## config.mk

```make
export PLATFORM = ihp-sg13g2
export DESIGN_NAME = dvi_test_pattern_gen
export DESIGN_NICKNAME = d
export VERILOG_FILES = /design/src/rtl/dvi_test_pattern_gen.sv
export SDC_FILE = /design/constraint.sdc
export NUM_CORES = 1
export LEC_CHECK = 0
export ABC_AREA = 0
export BUFFER_PORTS_ARGS = -buffer_cell sg13g2_buf_2
export CELL_PAD_IN_SITES_DETAIL_PLACEMENT = 0
export CELL_PAD_IN_SITES_GLOBAL_PLACEMENT = 1
export CORE_ASPECT_RATIO = 0.9
export CORE_UTILIZATION = 47
export CTS_CLUSTER_SIZE = 6
export DETAILED_ROUTE_END_ITERATION = 7
export GPL_ROUTABILITY_DRIVEN = 1
export HOLD_SLACK_MARGIN = 0.03
export PLACE_DENSITY = 0.9
export SKIP_LAST_GASP = 1
export SLEW_MARGIN = 5
export SYNTH_ARGS = -nofsm -noshare
export SYNTH_HDL_FRONTEND = slang
export SYNTH_SLANG_ARGS = --single-unit
```

## constraint.sdc

```tcl
create_clock -name iClk -period 3 [get_ports iClk]
set_input_delay 0.75 -clock iClk [delete_from_list [all_inputs] [get_ports iClk]]
set_output_delay 0.75 -clock iClk [all_outputs]
set_load 0.05 [all_outputs]
```

## src/rtl/dvi_test_pattern_gen.sv

```systemverilog
// Raster test-pattern pixel source for the DVI output streamer.
// Bars, animated gray ramp, checkerboard and border, active area only.
module dvi_test_pattern_gen #(
    parameter int          H_ACTIVE_COUNT = 800,
    parameter int          V_ACTIVE_COUNT = 600,
    parameter int          CHECKER_LOG2   = 5,
    parameter logic [23:0] SOLID_RGB      = 24'h0000FF
) (
    input  logic        iClk,
    input  logic        iRst,
    input  logic        iEnable,
    input  logic [1:0]  iPatternSel,
    input  logic        iReady,
    output logic        oValid,
    output logic [23:0] oPixel,
    output logic        oSof,
    output logic        oEol,
    output logic [7:0]  oFrameCount
);

    localparam int BAR_W = H_ACTIVE_COUNT / 8;
    localparam int XW0   = $clog2(H_ACTIVE_COUNT);
    localparam int YW0   = $clog2(V_ACTIVE_COUNT);
    localparam int XW    = (XW0 > CHECKER_LOG2) ? XW0 : CHECKER_LOG2 + 1;
    localparam int YW    = (YW0 > CHECKER_LOG2) ? YW0 : CHECKER_LOG2 + 1;
    localparam int BW    = $clog2(BAR_W + 1);

    typedef enum logic {IDLE, RUN} state_t;

    state_t        state, stateNext;
    logic [XW-1:0] x, xNext;
    logic [YW-1:0] y, yNext;
    logic [BW-1:0] barCnt, barCntNext;
    logic [2:0]    barIdx, barIdxNext;
    logic [1:0]    sel, selNext;
    logic [7:0]    countNext;
    logic [7:0]    ramp;
    logic [23:0]   pixelNext;
    logic          validNext;
    logic          load;
    logic          advance;
    logic          lastX;
    logic          lastY;

    assign lastX = (x == XW'(H_ACTIVE_COUNT - 1));
    assign lastY = (y == YW'(V_ACTIVE_COUNT - 1));

    always_ff @(posedge iClk or posedge iRst) begin
        if (iRst) state <= IDLE;
        else      state <= stateNext;
    end

    always_comb begin
        stateNext  = state;
        validNext  = oValid;
        countNext  = oFrameCount;
        load       = 1'b0;
        advance    = 1'b0;
        xNext      = x;
        yNext      = y;
        barCntNext = barCnt;
        barIdxNext = barIdx;
        selNext    = sel;
        unique case (state)
            IDLE: begin
                if (iEnable) begin
                    load      = 1'b1;
                    stateNext = RUN;
                end
            end
            RUN: begin
                if (oValid && iReady) begin
                    if (lastX && lastY) begin
                        countNext = oFrameCount + 8'd1;
                        if (iEnable) begin
                            load = 1'b1;
                        end else begin
                            stateNext = IDLE;
                            validNext = 1'b0;
                        end
                    end else begin
                        advance = 1'b1;
                    end
                end
            end
            default: stateNext = IDLE;
        endcase

        if (load) begin
            xNext      = '0;
            yNext      = '0;
            barCntNext = '0;
            barIdxNext = '0;
            selNext    = iPatternSel;
            validNext  = 1'b1;
        end else if (advance) begin
            if (lastX) begin
                xNext      = '0;
                yNext      = y + YW'(1);
                barCntNext = '0;
                barIdxNext = '0;
            end else begin
                xNext = x + XW'(1);
                // Bar index steps every BAR_W pixels and saturates on black.
                if (barCnt == BW'(BAR_W - 1)) begin
                    barCntNext = '0;
                    if (barIdx != 3'd7) barIdxNext = barIdx + 3'd1;
                end else begin
                    barCntNext = barCnt + BW'(1);
                end
            end
        end

        // Ramp uses the post-increment count so a new frame starts shifted.
        ramp = 8'(xNext) + countNext;
        unique case (selNext)
            2'd0: pixelNext = {{8{~barIdxNext[1]}},
                               {8{~barIdxNext[2]}},
                               {8{~barIdxNext[0]}}};
            2'd1: pixelNext = {ramp, ramp, ramp};
            2'd2: pixelNext = (xNext[CHECKER_LOG2] ^ yNext[CHECKER_LOG2])
                              ? 24'hFFFFFF : 24'h000000;
            default: pixelNext =
                (xNext == '0 || xNext == XW'(H_ACTIVE_COUNT - 1) ||
                 yNext == '0 || yNext == YW'(V_ACTIVE_COUNT - 1))
                ? 24'hFFFFFF : SOLID_RGB;
        endcase
    end

    always_ff @(posedge iClk or posedge iRst) begin
        if (iRst) begin
            x           <= '0;
            y           <= '0;
            barCnt      <= '0;
            barIdx      <= '0;
            sel         <= '0;
            oValid      <= 1'b0;
            oPixel      <= '0;
            oSof        <= 1'b0;
            oEol        <= 1'b0;
            oFrameCount <= '0;
        end else begin
            x           <= xNext;
            y           <= yNext;
            barCnt      <= barCntNext;
            barIdx      <= barIdxNext;
            sel         <= selNext;
            oValid      <= validNext;
            oFrameCount <= countNext;
            if (load || advance) begin
                oPixel <= pixelNext;
                oSof   <= (xNext == '0) && (yNext == '0);
                oEol   <= (xNext == XW'(H_ACTIVE_COUNT - 1));
            end
        end
    end

endmodule
```

## After elaboration in Yosys (flattened, before gate mapping)

Index checks and enable logic that the tools add are counted.

| storage, ports and cells | value |
|---|---|
| bits in registers | 68 |
| input port bits | 6 |
| output and inout bits | 35 |
| logic and storage cells | 83 |

| cells by class | value |
|---|---|
| add/subtract/negate cells | 6 |
| eq/ne operators | 9 |
| multiplexer cells | 37 |
| bitwise logic cells | 5 |
| reductions and logical operators | 15 |

Operator list:

| kind | number |
|---|---|
| 24-bit one-hot mux with 3 select lines | 1 |
| 10-bit 2-to-1 mux | 6 |
| 24-bit 2-to-1 mux | 2 |
| 10-bit equality test, second input constant | 4 |
| 7-bit 2-to-1 mux | 4 |
| 8-bit 2-to-1 mux | 3 |
| 10-bit by 1-bit adder with 10-bit output, second input constant | 2 |
| 10-bit logical NOT | 2 |
| 3-bit 2-to-1 mux | 5 |
| 1-bit 2-to-1 mux | 13 |
| 8-bit by 1-bit adder with 8-bit output, second input constant | 1 |
| 8-bit adder | 1 |
| 2-bit nonzero test | 4 |
| 7-bit by 1-bit adder with 7-bit output, second input constant | 1 |
| 7-bit equality test, second input constant | 1 |
| 1-bit logical OR | 4 |
| 1-bit inverter | 4 |
| 1-bit one-hot mux with 2 select lines | 2 |
| 4-bit AND reduction | 1 |
| 3-bit by 1-bit adder with 3-bit output, second input constant | 1 |
| 1-bit logical AND | 3 |
| 3-bit != test, second input constant | 1 |
| 2-bit by 1-bit equality test with 1-bit output, second input constant | 1 |
| 2-bit equality test, second input constant | 1 |
| 4 further kinds | 4 |

## Logic depth before layout (Yosys ltp)

| logic depth | value |
|---|---|
| depth after elaboration | 13 |
| gate-level depth with buffers | 16 |
| mapped depth without buffers | 13 |

## Worst setup path after synthesis

Ideal clock, no wire load.

| timing path | value |
|---|---|
| path type | input to register |
| from | in iReady |
| to | reg oPixel[15] |
| arrival | 2367 ps |
| setup slack | 506 ps |
| cell stages on the path | 15 |
| path buffers | 2 |
| path through | nand3_1 > buf_1 > or3_1 > nor4_1 > and3_1 > and2_1 > buf_1 > xnor2_1 > inv_1 > and2_1 > o21ai_1 > o21ai_1 > or3_2 > a21o_1 > a22oi_1 |

| on the way | value |
|---|---|
| elaborated cells between the ends (all ways) | 31 |

RTL lines:

| element | line | text |
|---|---|---|
| start: declaration | 13 | `input logic iReady,` |
| 1-bit logical AND | 72 | `if (oValid && iReady) begin` |
| 8-bit 2-to-1 mux | 72 |  |
| 8-bit 2-to-1 mux | 64 | `unique case (state)` |
| named net countNext[5] | 36 | `logic [7:0] countNext;` |
| 8-bit adder | 115 | `ramp = 8'(xNext) + countNext;` |
| 24-bit one-hot mux with 3 select lines | 116 | `unique case (selNext)` |
| end signal: assignment | 151 | `oPixel <= pixelNext;` |
| end: declaration | 15 | `output logic [23:0] oPixel,` |

The timed path passes the listed nets, and every way through them passes these cells.
A chain may end at the register's enable or synchronous reset.

## Final worst setup path

| timing path | value |
|---|---|
| from | reg x[0] |
| to | reg oPixel[21] |

| on the way | value |
|---|---|
| cells in the longest elaborated chain, start to end | 13 |
| elaborated cells between the ends (all ways) | 39 |

Ends and longest elaborated chain:

| element | line | text |
|---|---|---|
| start: declaration | 31 | `logic [XW-1:0] x, xNext;` |
| start signal: assignment | 143 | `x <= xNext;` |
| branches (longest 13 deep; another with 10-bit by 1-bit adder with 10-bit output) | n/a |  |

Several ways; the timed one is not identified.

==> metrics <==
status=finished, violations left; failing checks=max-fanout violations; routed wl Metal3=between 5000 and 6000 um; Reg2Reg Setup Slack=between 300 and 400 ps; core area=14700 um^2; worst slew pin tran=about 400 ps; routed vias/inst=6.28; Synth Instances=between 400 and 500; Remaining DRCs=0; vias in the first global route=3338; drt wl/cell=between 20 and 25 um; LEAKAGE=~470 nW; CP max-delay cell=o21ai_1; WP data arrival=roughly 2800 ps; clock share of power=0.233; unrepaired setup endpoints after global routing=false; initial antenna violation count=0; DR pass1 iterations=4; most frequent cell after synthesis=dfrbpq_1; die height=~150 um; post-DP HPWL=between 9000 and 10000 um; max-fanout violation count=1; crit end category=register; Synthesis Warnings=1; Worst-Skew Late Latency=330 ps; setup TNS=0 ps; worst path required time=roughly 3200 ps; XOR/XNOR Fraction of Synth Area=0.0912; largest net degree at the start of global routing=17; syn avg cell area=15.6 um^2; Syn-to-layout area delta=9.70%; CTS HTree Levels=4; non-filler cells, final=526; worst rel slew slack=0.839; area leader, netlist=dfrbpq_1; final hold vios=0; max-slew violation count=0; mux contribution to synthesized area=0.0155; Seq cells post-synth=68; hold crit path type=register to register; root buffer cell=buf_4; Pint=~2.1 mW; Total Power=between 2 and 3 mW; ys flop type=dfrbpq_1; # hold bufs at CTS=0; Nets=around 520; register share of total power=0.533; combinational fraction of design power=0.234; CTS tree=built; I/O Buffers=40; Sw Ratio=0.274; final WL=approximately 13000 um; CP Launch Type=register; width of the die=between 150 and 200 um; 1st-iter DRT viols=between 200 and 250; Rows=30; Final Util=0.535; post-synth cell types=36; pre-CTS setup slack=262 ps; Commonest cells post-synth=dfrbpq_1 (68), inv_1 (48), nand2_1 (36), nor2_1 (35), a22oi_1 (30); Post-CTS Setup Bufs=0; fin crit period=2610 ps; Placer Congestion=about 0.47; I/O pin count=41; Final ANT Viol Nets=0; largest family of logic cells by synthesized area=simple AND/OR/NAND/NOR gates; CTS max path bufs=2; post-synthesis instance area=roughly 7200 um^2; Max-Cap Viols=0; TritonCTS buffer count=17; DRT Metal2 WL=~6700 um; Critical Path Fanout Max=8; n_taps=0; Max Freq=~380 MHz; Simple-Gate Fraction of Synth Area=0.236; Max Clock Skew=about 8 ps; antenna diode instance count=0; maximum VDD drop=5.16 mV; share of layout cells above drive strength 1=0.131; initial core utilization=0.487; Mapped Nets=approximately 460; clk slew on worst S/H paths=30 ps; post-cts resize count=0; die area=25100 um^2; final setup margin=390 ps; total grt overflow=0; top cell type's share of synthesized area=0.465; Seq/Total Area, Yosys=0.465; Synth area leaders=dfrbpq_1 (47%), xnor2_1 (5.9%), a22oi_1 (4.5%); Vias=3303; final setup violation count=0; CTS Sinks=between 60 and 70; Inst Count DP=just under 500; Power Density=367 nW/um^2; gr usage total=0.0722; post-synthesis compound-gate area fraction=0.108; NetSw=0.790 mW; global-route wire length before repair=approximately 21000 um; WL Metal4=423 um; critical path, cell by cell=nand3_1, nor2_2, nand3_1, o21ai_1, buf_1, buf_1, nor2b_1, a21oi_1, and2_1, nor2b_1, a22oi_1; CP max stage delay=about 400 ps; Crit Path Class=register to register; fin crit share=0.870
[routing by layer]
layer   GRT usage  part of all wire  vias up
Metal1          -                 -     1723
Metal2      0.175              0.52     1498
Metal3      0.118              0.45       82
Metal4          0             0.033        0
Metal5          0                 0        -
[power groups by stage]
stage | registers, mW | logic, mW | clock network [mW]
6_report | 1.53 | 0.674 | 0.673
5_1_grt | 1.55 | 0.738 | 0.734
4_1_cts | 1.54 | 0.677 | 0.690
3_5_place_dp | 1.55 | 0.674 | 0
3_3_place_gp | 1.54 | 0.661 | 0
2_1_floorplan | 1.67 | 0.392 | 0
[layout make-up]
cell class,count,area [um^2]
Clock buffer,17,392
Sequential cell,68,3330
Clock inverter,12,65.3
Timing Repair Buffer,68,566
Fill cell,834,6840
Multi-Input combinational cell,311,3230
Inverter,50,276
[critical path, delay by kind of cell, from the launching register on]
| kind | cells | cell delay, ps |
|---|---|---|
| flops | 1 | 270 |
| simple gates | 6 | 1180 |
| compound gates | 3 | 630 |
| buf+inv | 2 | 390 |
[worst paths after layout]
kind                                  startpoint                      to  cells past startpoint
worst max-delay path              x[0]$_DFF_PP0_  oPixel[21]$_DFFE_PP0P_                     11
worst min-delay path            oEol$_DFFE_PP0P_        oEol$_DFFE_PP0P_                      2
worst max register to register    x[0]$_DFF_PP0_  oPixel[21]$_DFFE_PP0P_                     11
worst min register to register  oEol$_DFFE_PP0P_        oEol$_DFFE_PP0P_                      2
max in group asynchronous                   iRst  oPixel[22]$_DFFE_PP0P_                      5
min in group asynchronous                   iRst   barCnt[1]$_DFFE_PP0P_                      2
[logic make-up (layout without fill, tap and decap cells)]
group	count (synthesis)	count (layout)
buffers and inverters	79	147
and+or+nand+nor	184	184
muxes	6	6
DFF	68	68
xor gates and xnor gates	45	45
AOI/OAI and AO/OA	76	76
[state kept, by name, summed over array words and instances (netlist names)]
signal	cells
oEol	1
oValid	1
oSof	1
y	10
x	10
oPixel	24
state	1
sel	2
barIdx	3
barCnt	7
oFrameCount	8
[per-stage QoR]
stage / area (um^2) / hold WS (ps)
2_1_floorplan: 7160 / 291
3_3_place_gp: 7400 / 287
3_5_place_dp: 7400 / 285
4_1_cts: 7860 / 295
5_1_grt: 7860 / 318
6_report: 7860 / 292
[cell usage in the layout, fill, tap and decap left out, types with 3 or more instances in the layout]
cell type and count:
and3_1 9, inv_1 60, nor4_1 6, nand2b_1 9
nand3_1 24, buf_2 40, and4_1 5, or2_1 7
nor2_1 35, and2_1 12, nand4_1 10, a221oi_1 3
o21ai_1 18, buf_8 16, a21o_1 4, mux2_1 5
nand2_1 36, nor2b_1 8, xor2_1 16, or3_2 3
xnor2_1 29, buf_1 28, a22oi_1 30, nor3_1 9
a21oi_1 21, dfrbpq_1 68, nor2_2 3
(Power assumes the default switching activity.)
